## src/rtl/rs_issue_scheduler_pkg.sv

```systemverilog
// ============================================================================
// Packages: res_st_pkg, qu_common
// Purpose : Shared types for the reservation-station issue path.
//           res_st_pkg holds the reservation-station cell layout used by the
//           RS itself. qu_common holds the scheduler's default depth,
//           index type and issue FSM state encoding.
// Revision: 1.0 - initial release
// ============================================================================
`default_nettype none

package res_st_pkg;

  // One reservation-station entry. qj/qk are producer tags; zero means the
  // operand value in vj/vk is already available.
  typedef struct packed {
    logic        busy;
    logic [3:0]  op;
    logic [2:0]  dest;
    logic [31:0] vj;
    logic [31:0] vk;
    logic [2:0]  qj;
    logic [2:0]  qk;
  } res_st_cell_t;

endpackage : res_st_pkg

package qu_common;

  localparam int QU_RS_DEPTH = 8;
  localparam int QU_IDX_W    = $clog2(QU_RS_DEPTH);

  typedef logic [QU_IDX_W-1:0] rs_idx_t;

  typedef enum logic [1:0] {
    IDLE  = 2'd0,
    ISSUE = 2'd1,
    STALL = 2'd2
  } issue_state_t;

endpackage : qu_common

`default_nettype wire

```

## src/rtl/rs_issue_scheduler_if.sv

```systemverilog
// ============================================================================
// Interface: rs_issue_scheduler_if
// Purpose  : Bundles the RS contents, execute handshake and the two issue
//            slots between the reservation station / execute stage and the
//            issue scheduler. Signal names are from the scheduler's view.
// Modports : slave  - the scheduler (consumes RS state, drives issue slots)
//            master - the RS / execute side
// Signals  : i_rs_in[RS_DEPTH]  RS contents
//            i_ex_ready         execute accepts the presented ops
//            i_flush            squash presented ops
//            o_grant_out        entries issued this cycle (pulse)
//            o_op1_out/o_op2_out, o_op1_valid/o_op2_valid, o_op1_idx/o_op2_idx
// Revision : 1.0 - initial release
// ============================================================================
`default_nettype none

interface rs_issue_scheduler_if
  import res_st_pkg::*;
#(
  parameter int RS_DEPTH = 8
);
  localparam int IDX_W = $clog2(RS_DEPTH);

  res_st_cell_t        i_rs_in [RS_DEPTH];
  logic                i_ex_ready;
  logic                i_flush;
  logic [RS_DEPTH-1:0] o_grant_out;
  res_st_cell_t        o_op1_out;
  res_st_cell_t        o_op2_out;
  logic                o_op1_valid;
  logic                o_op2_valid;
  logic [IDX_W-1:0]    o_op1_idx;
  logic [IDX_W-1:0]    o_op2_idx;

  modport slave (
    input  i_rs_in, i_ex_ready, i_flush,
    output o_grant_out, o_op1_out, o_op2_out,
           o_op1_valid, o_op2_valid, o_op1_idx, o_op2_idx
  );

  modport master (
    output i_rs_in, i_ex_ready, i_flush,
    input  o_grant_out, o_op1_out, o_op2_out,
           o_op1_valid, o_op2_valid, o_op1_idx, o_op2_idx
  );

endinterface : rs_issue_scheduler_if

`default_nettype wire

```

## src/rtl/rs_issue_scheduler_rr_picker.sv

```systemverilog
// ============================================================================
// Module  : rr_picker
// Purpose : Combinational round-robin finder: first set bit of i_mask at or
//           after i_ptr, wrapping modulo RS_DEPTH.
// Ports   : i_mask  [RS_DEPTH]  candidate bits
//           i_ptr   [IDX_W]     scan start position
//           o_found             any bit set
//           o_idx   [IDX_W]     index of the first set bit (0 if none)
// Revision: 1.0 - initial release
// ============================================================================
`default_nettype none

module rr_picker #(
  parameter int RS_DEPTH = 8
) (
  input  wire logic [RS_DEPTH-1:0]         i_mask,
  input  wire logic [$clog2(RS_DEPTH)-1:0] i_ptr,
  output logic                             o_found,
  output logic [$clog2(RS_DEPTH)-1:0]      o_idx
);

  localparam int IDX_W = $clog2(RS_DEPTH);

  logic [IDX_W-1:0] w_pos;

  // RS_DEPTH is a power of two, so plain IDX_W-bit addition wraps for free.
  always_comb begin
    o_found = 1'b0;
    o_idx   = '0;
    w_pos   = '0;
    for (int k = 0; k < RS_DEPTH; k++) begin
      w_pos = i_ptr + IDX_W'(k);
      if (!o_found && i_mask[w_pos]) begin
        o_found = 1'b1;
        o_idx   = w_pos;
      end
    end
  end

endmodule : rr_picker

`default_nettype wire

```

## src/rtl/rs_issue_scheduler.sv

```systemverilog
// ============================================================================
// Module  : rs_issue_scheduler
// Purpose : Picks up to two ready RS entries per cycle with round-robin
//           priority and presents them, registered, to the execute stage's
//           two operand slots. Holds on execute backpressure, drops the
//           presented ops on flush, and pulses a grant vector back to the RS.
// Ports   : clk    clock
//           rst_n  asynchronous active-low reset
//           bus    rs_issue_scheduler_if.slave (RS contents, ex_ready, flush,
//                  grant_out, op1/op2 out/valid/idx)
// Config  : QU_DUAL_ISSUE_EN - when defined, slot 2 is populated; when
//           undefined only slot 1 issues and slot 2 stays empty.
// Revision: 1.0 - initial release
// ============================================================================
`default_nettype none

module rs_issue_scheduler
  import res_st_pkg::*;
  import qu_common::*;
#(
  parameter int RS_DEPTH = QU_RS_DEPTH
) (
  input  wire logic             clk,
  input  wire logic             rst_n,
  rs_issue_scheduler_if.slave   bus
);

  localparam int IDX_W = $clog2(RS_DEPTH);

  issue_state_t        r_state;
  logic [IDX_W-1:0]    r_ptr;
  logic [RS_DEPTH-1:0] r_grant;
  res_st_cell_t        r_op1;
  res_st_cell_t        r_op2;
  logic                r_v1;
  logic                r_v2;
  logic [IDX_W-1:0]    r_idx1;
  logic [IDX_W-1:0]    r_idx2;

  logic [RS_DEPTH-1:0] w_ready;
  logic                w_f1;
  logic [IDX_W-1:0]    w_i1;
  logic                w_f2;
  logic [IDX_W-1:0]    w_i2;
  logic [RS_DEPTH-1:0] w_grant_sel;
  logic [IDX_W-1:0]    w_last;
  logic                w_upd;

  // An entry granted last edge is still busy in the RS this cycle (its busy
  // bit clears on the coming edge), so it must not be picked again.
  for (genvar gi = 0; gi < RS_DEPTH; gi++) begin : g_ready
    assign w_ready[gi] = bus.i_rs_in[gi].busy
                      && (bus.i_rs_in[gi].qj == '0)
                      && (bus.i_rs_in[gi].qk == '0)
                      && !r_grant[gi];
  end

  rr_picker #(.RS_DEPTH(RS_DEPTH)) u_pick1 (
    .i_mask  (w_ready),
    .i_ptr   (r_ptr),
    .o_found (w_f1),
    .o_idx   (w_i1)
  );

`ifdef QU_DUAL_ISSUE_EN
  logic [RS_DEPTH-1:0] w_mask2;
  logic [IDX_W-1:0]    w_ptr2;

  // Slot 2 scans from just past slot 1 with slot 1 removed, so it can never
  // alias slot 1 and naturally wraps around the RS.
  always_comb begin
    w_mask2       = w_ready;
    w_mask2[w_i1] = 1'b0;
  end
  assign w_ptr2 = w_i1 + IDX_W'(1);

  rr_picker #(.RS_DEPTH(RS_DEPTH)) u_pick2 (
    .i_mask  (w_mask2),
    .i_ptr   (w_ptr2),
    .o_found (w_f2),
    .o_idx   (w_i2)
  );
`else
  assign w_f2 = 1'b0;
  assign w_i2 = '0;
`endif

  always_comb begin
    w_grant_sel = '0;
    if (w_f1) w_grant_sel[w_i1] = 1'b1;
    if (w_f2) w_grant_sel[w_i2] = 1'b1;
  end

  assign w_last = w_f2 ? w_i2 : w_i1;

  // New selection loads whenever nothing is presented or execute is
  // consuming what is presented.
  assign w_upd = (r_state == IDLE) || bus.i_ex_ready;

  always_ff @(posedge clk or negedge rst_n) begin
    if (!rst_n) begin
      r_state <= IDLE;
      r_ptr   <= '0;
      r_grant <= '0;
      r_op1   <= '0;
      r_op2   <= '0;
      r_v1    <= 1'b0;
      r_v2    <= 1'b0;
      r_idx1  <= '0;
      r_idx2  <= '0;
    end else if (bus.i_flush) begin
      r_state <= IDLE;
      r_grant <= '0;
      r_op1   <= '0;
      r_op2   <= '0;
      r_v1    <= 1'b0;
      r_v2    <= 1'b0;
      r_idx1  <= '0;
      r_idx2  <= '0;
    end else if (w_upd) begin
      r_grant <= w_grant_sel;
      r_v1    <= w_f1;
      r_v2    <= w_f2;
      r_op1   <= w_f1 ? bus.i_rs_in[w_i1] : '0;
      r_op2   <= w_f2 ? bus.i_rs_in[w_i2] : '0;
      r_idx1  <= w_f1 ? w_i1 : '0;
      r_idx2  <= w_f2 ? w_i2 : '0;
      if (w_f1) begin
        r_ptr <= w_last + IDX_W'(1);
      end
      r_state <= w_f1 ? ISSUE : IDLE;
    end else begin
      // Presenting ops while execute is busy: hold everything, no grants.
      r_grant <= '0;
      r_state <= STALL;
    end
  end

  assign bus.o_grant_out = r_grant;
  assign bus.o_op1_out   = r_op1;
  assign bus.o_op2_out   = r_op2;
  assign bus.o_op1_valid = r_v1;
  assign bus.o_op2_valid = r_v2;
  assign bus.o_op1_idx   = r_idx1;
  assign bus.o_op2_idx   = r_idx2;

endmodule : rs_issue_scheduler

`default_nettype wire
```

## src/flat_wrapper.sv

```systemverilog
// flat-port wrapper written by rule: the top's interface ports become plain ports
module rs_issue_scheduler_flat import res_st_pkg::*; import qu_common::*;
#(
  parameter int RS_DEPTH = QU_RS_DEPTH
)
  (clk, rst_n, bus_i_rs_in, bus_i_ex_ready, bus_i_flush, bus_o_grant_out, bus_o_op1_out, bus_o_op2_out, bus_o_op1_valid, bus_o_op2_valid, bus_o_op1_idx, bus_o_op2_idx);
  rs_issue_scheduler_if #(.RS_DEPTH(RS_DEPTH)) bus_i ();
  input  wire logic clk;
  input  wire logic rst_n;
  input wire logic [$bits(bus_i.i_rs_in)-1:0] bus_i_rs_in;
  input wire logic [$bits(bus_i.i_ex_ready)-1:0] bus_i_ex_ready;
  input wire logic [$bits(bus_i.i_flush)-1:0] bus_i_flush;
  output wire logic [$bits(bus_i.o_grant_out)-1:0] bus_o_grant_out;
  output wire logic [$bits(bus_i.o_op1_out)-1:0] bus_o_op1_out;
  output wire logic [$bits(bus_i.o_op2_out)-1:0] bus_o_op2_out;
  output wire logic [$bits(bus_i.o_op1_valid)-1:0] bus_o_op1_valid;
  output wire logic [$bits(bus_i.o_op2_valid)-1:0] bus_o_op2_valid;
  output wire logic [$bits(bus_i.o_op1_idx)-1:0] bus_o_op1_idx;
  output wire logic [$bits(bus_i.o_op2_idx)-1:0] bus_o_op2_idx;
  assign bus_i.i_rs_in = {>>{bus_i_rs_in}};
  assign bus_i.i_ex_ready = bus_i_ex_ready;
  assign bus_i.i_flush = bus_i_flush;
  assign bus_o_grant_out = bus_i.o_grant_out;
  assign bus_o_op1_out = bus_i.o_op1_out;
  assign bus_o_op2_out = bus_i.o_op2_out;
  assign bus_o_op1_valid = bus_i.o_op1_valid;
  assign bus_o_op2_valid = bus_i.o_op2_valid;
  assign bus_o_op1_idx = bus_i.o_op1_idx;
  assign bus_o_op2_idx = bus_i.o_op2_idx;
  rs_issue_scheduler #(.RS_DEPTH(RS_DEPTH)) u_core (.clk(clk), .rst_n(rst_n), .bus(bus_i));
endmodule
```

## config.mk

```make
export PLATFORM = ihp-sg13g2
export DESIGN_NAME = rs_issue_scheduler_flat
export DESIGN_NICKNAME = d
export VERILOG_FILES = /design/src/rtl/rs_issue_scheduler_pkg.sv /design/src/rtl/rs_issue_scheduler_if.sv /design/src/rtl/rs_issue_scheduler_rr_picker.sv /design/src/rtl/rs_issue_scheduler.sv /design/src/flat_wrapper.sv
export SDC_FILE = /design/constraint.sdc
export NUM_CORES = 1
export LEC_CHECK = 0
export ABC_AREA = 1
export ABC_CLOCK_PERIOD_IN_PS = 6200
export BUFFER_PORTS_ARGS = -buffer_cell sg13g2_buf_4
export CORE_AREA = 18 18 258 261
export CTS_BUF_LIST = sg13g2_buf_8
export DETAILED_ROUTE_END_ITERATION = 6
export DIE_AREA = 0 0 276 279
export GPL_TIMING_DRIVEN = 0
export PLACE_DENSITY_LB_ADDON = 0.3
export SLEW_MARGIN = 30
export SYNTH_ARGS = -nofsm -noshare
export SYNTH_HDL_FRONTEND = slang
export SYNTH_SLANG_ARGS = --single-unit
```

## constraint.sdc

```tcl
create_clock -name clk -period 6.2 [get_ports clk]
set_input_delay 1.24 -clock clk [delete_from_list [all_inputs] [get_ports clk]]
set_output_delay 1.24 -clock clk [all_outputs]
set_load 0.02 [all_outputs]
```

==> results_tabular.tex <==
\begin{tabular}{lr}
\hline
Metric & Value \\
\hline
\multicolumn{2}{l}{\textbf{Clocking}} \\
\quad Clock tree from TritonCTS & done \\
\quad Num CTS Buffers & 17 \\
\quad Max Root-Sink Buffers & 2 \\
\quad Clock root buffer master & sg13g2\_buf\_8 \\
\quad Number of buffers added for setup after CTS & 0 \\
\quad Cells resized by post-CTS repair & 0 \\
\quad Clock tree sinks & 88 \\
\quad Worst-Skew Late Latency & 0.24 ns \\
\quad Reg clk slew, reported paths & 0.03 ns \\
\quad Number of H-tree levels & 4 \\
\quad \# hold bufs at CTS & 0 \\
\multicolumn{2}{l}{\textbf{Placed design}} \\
\quad Post-placement cell area & roughly 33000 um2 \\
\quad Routability Congestion & approximately 0.65 \\
\quad Number of port buffers & roughly 710 \\
\quad Placed wire-length estimate after detailed placement & 88.6 mm \\
\multicolumn{2}{l}{\textbf{Yosys}} \\
\quad Sequential-to-total area share from yosys stat & 0.204 \\
\quad Mean area per synthesized cell & just over 10 um2 \\
\quad Synthesis Warnings & 1 \\
\quad Post-synthesis share of cell area spent on xor and xnor gates & 0.00206 \\
\quad Portion of netlist area occupied by mux cells & 0 \\
\quad Number of synthesized register bits & just under 90 \\
\quad Area share of and/or/nand/nor cells after synthesis & 0.568 \\
\quad Complex-gate fraction of the synthesized area & 0.0378 \\
\quad Most used flip-flop cell after synthesis & sg13g2\_dfrbpq\_1 \\
\quad Cells after Synth & about 2000 \\
\quad Count of cell types in the netlist & 30 \\
\quad Dominant combinational cell family by area after synthesis & simple AND/OR/NAND/NOR gates \\
\quad Summed instance area of the synthesized netlist & 21100 um2 \\
\multicolumn{2}{l}{\textbf{STA}} \\
\quad Max-Slew Margin vs Limit & 0.719 \\
\quad Max Fclk & between 150 and 200 MHz \\
\quad Period utilisation layout & 0.892 \\
\quad Endpoints failing setup & 0 \\
\quad Least-Margin Pin Slew & slightly above 0.7 ns \\
\quad Max Clock Skew & $\sim$0.0094 ns \\
\quad RSZ-0062 raised after global routing & false \\
\quad Hold Violations, Final & 0 \\
\quad Max-slew violations & 0 \\
\quad Total negative slack & 0 ns \\
\quad Hold slack & 0.297 ns \\
\quad Max-fanout violation count & 1 \\
\quad Time the worst path needs with I/O delays and setup & 5.53 ns \\
\multicolumn{2}{l}{\textbf{Route}} \\
\quad Iteration-0 DRC Markers & between 1000 and 1500 \\
\quad Total number of vias & around 17000 \\
\quad Number of iterations in the first detailed-routing pass & 5 \\
\quad Total DRC errors in the routed layout & 0 \\
\quad Routed wire per std cell & approximately 33 um \\
\quad Count of nets left with antenna violations after detail routing & 0 \\
\quad Routed Wire Length & just under 100 mm \\
\quad Via count normalized by instance count & 5.53 \\
\multicolumn{2}{l}{\textbf{Hold path}} \\
\quad Cells on Worst Hold Path & 2 \\
\quad Source of the worst hold timing path & u\_core.bus.o\_op1\_out[66] \\
\quad Hold crit path type & flip-flop to flip-flop \\
\multicolumn{2}{l}{\textbf{Global route}} \\
\quad GRT Residual Overflow & 0 \\
\quad Pin count of the biggest net entering global routing & 17 \\
\quad Number of antenna violations at the first check in global routing & 0 \\
\quad Via count of the first global-routing pass & 16400 \\
\quad First-pass GRT wire length & around 140 mm \\
\quad Global-route usage over all layers & 0.164 \\
\multicolumn{2}{l}{\textbf{Layout}} \\
\quad Layout area overhead & 59.3\% \\
\quad Number of filler instances in the final layout & around 3500 \\
\quad Final net count & about 3600 \\
\quad Share of layout cells above drive strength 1 & 0.319 \\
\quad Leading cell type in the layout, fill and taps excluded & sg13g2\_buf\_4 \\
\quad Antenna diode instance count & 0 \\
\quad Post-Layout Inst Area & $\sim$34000 um2 \\
\quad Commonest cells after routing, fill and taps aside & sg13g2\_buf\_4 (743), sg13g2\_nand2\_1 (550), sg13g2\_nor2\_1 (347) \\
\multicolumn{2}{l}{\textbf{Critical path}} \\
\quad Crit path capture type & flip-flop \\
\quad Arrival time worst endpoint & between 5 and 6 ns \\
\quad Critical path launch point type & primary input \\
\quad Worst path depth & 32 \\
\quad Cell with the most instances on the worst path & sg13g2\_buf\_1 \\
\quad Critical R2R Launch & u\_core.r\_ptr[1] \\
\quad Cell family contributing the most delay on the critical path & buffers and inverters \\
\quad Crit path buffers/inverters & 14 \\
\quad Slowest stage delay, CP & 0.55 ns \\
\quad Startpoint-to-endpoint class of the critical path & primary input to flip-flop \\
\quad Cell count of the worst reg-to-reg path & 30 \\
\quad Required time of the critical path & 6.32 ns \\
\quad Biggest fanout along the worst timing path & 8 \\
\quad CP Launch Point & bus\_i\_rs\_in[155] \\
\quad CP max stage cell & sg13g2\_buf\_1 \\
\multicolumn{2}{l}{\textbf{Floorplan}} \\
\quad Initial cell density of the core & 0.364 \\
\quad Std-Cell Core Area & slightly below 60000 um2 \\
\quad Die area & around 77000 um2 \\
\quad Number of well-tap cells placed & 0 \\
\quad Top-level port count & 800 \\
\quad Height of the die & between 200 and 300 um \\
\quad FP Rows & 64 \\
\quad Die X-Extent & 276 um \\
\multicolumn{2}{l}{\textbf{Run status}} \\
\quad Run status & finished with violations \\
\quad Violations in the final reports & max-fanout violations \\
\multicolumn{2}{l}{\textbf{Run}} \\
\quad Max Cap Violations & 0 \\
\hline
\end{tabular}
==> cell type report <==
class	count	area, um2	area share
Clock buffer	17	401	0.0119
Inverter	175	1020	0.0303
Buffer	231	2950	0.0877
Timing Repair Buffer	865	11400	0.340
Tie cell	88	639	0.0190
Clock inverter	8	43.5	0.00129
Multi-Input combinational cell	1543	12800	0.381
Sequential cell	88	4310	0.128
==> cells by family after synthesis <==
logic type	count (synthesis)
compound gates	87
xor+xnor	3
buf+inv	406
flops	88
other cells	1
simple gates	1453
==> worst register-to-register path, delay by kind of cell, from the launching register on <==
family | cells | stage delay [ns]
xor+xnor | 1 | 0.15
buf+inv | 14 | 2.91
flops | 1 | 0.21
simple gates | 15 | 1.48
==> per-layer routing <==
metal	wire length [um]	global-route usage	vias to the layer above	part of all wire
Metal1	-	-	8186	-
Metal2	47400	0.391	7659	0.48
Metal3	45300	0.270	811	0.46
Metal4	6160	0.00903	29	0.062
Metal5	427	0.00133	-	0.0043
==> through the flow <==
step | std cells | setup slack [ns] | util
2_1_floorplan | 2125 | 3.22 | -
3_3_place_gp | 2836 | 2.57 | 0.553
3_5_place_dp | 2990 | 0.448 | 0.573
4_1_cts | 3015 | 0.702 | 0.580
5_1_grt | 3015 | 0.418 | 0.580
6_report | 3015 | 0.672 | 0.580
==> synthesized netlist by cell type (4+ instances only) <==
| cell | instances | area (um2) |
|---|---|---|
| sg13g2_nor2_1 | 347 | 2520 |
| sg13g2_a21oi_1 | 76 | 689 |
| sg13g2_nand2_1 | 550 | 3990 |
| sg13g2_nor2b_1 | 36 | 327 |
| sg13g2_buf_8 | 25 | 590 |
| sg13g2_buf_16 | 15 | 680 |
| sg13g2_buf_4 | 32 | 464 |
| sg13g2_buf_1 | 125 | 907 |
| sg13g2_inv_8 | 4 | 72.6 |
| sg13g2_nor2b_2 | 109 | 1380 |
| sg13g2_buf_2 | 34 | 308 |
| sg13g2_o21ai_1 | 9 | 81.6 |
| sg13g2_nand3_1 | 311 | 2820 |
| sg13g2_nor3_1 | 78 | 708 |
| sg13g2_dfrbpq_1 | 88 | 4310 |
| sg13g2_nand2_2 | 7 | 76.2 |
| sg13g2_inv_1 | 167 | 909 |
| sg13g2_nand2b_1 | 5 | 45.4 |
==> path summary, 6_finish.rpt <==
path	end	slack, ns
hold reg to reg	u_core.bus.o_op1_out[66]	0.30
setup / recovery	u_core.bus.o_op1_out[44]	0.67
setup reg to reg	u_core.bus.o_op1_out[44]	1.34
max in group asynchronous	u_core.bus.o_op1_out[33]	4.14
min in group asynchronous	u_core.bus.o_op1_out[67]	1.40
hold / removal	u_core.bus.o_op1_out[66]	0.30
==> state kept, by name, indices dropped and copies added, names as in the netlist <==
name and count:
u_core.r_ptr 3, u_core.r_state 2, u_core.bus.o_op1_idx 3, u_core.bus.o_grant_out 8, u_core.bus.o_op1_out 72
Power is not shown: default switching activity piles up to over one toggle a cycle in this logic, so the estimate is an artifact.
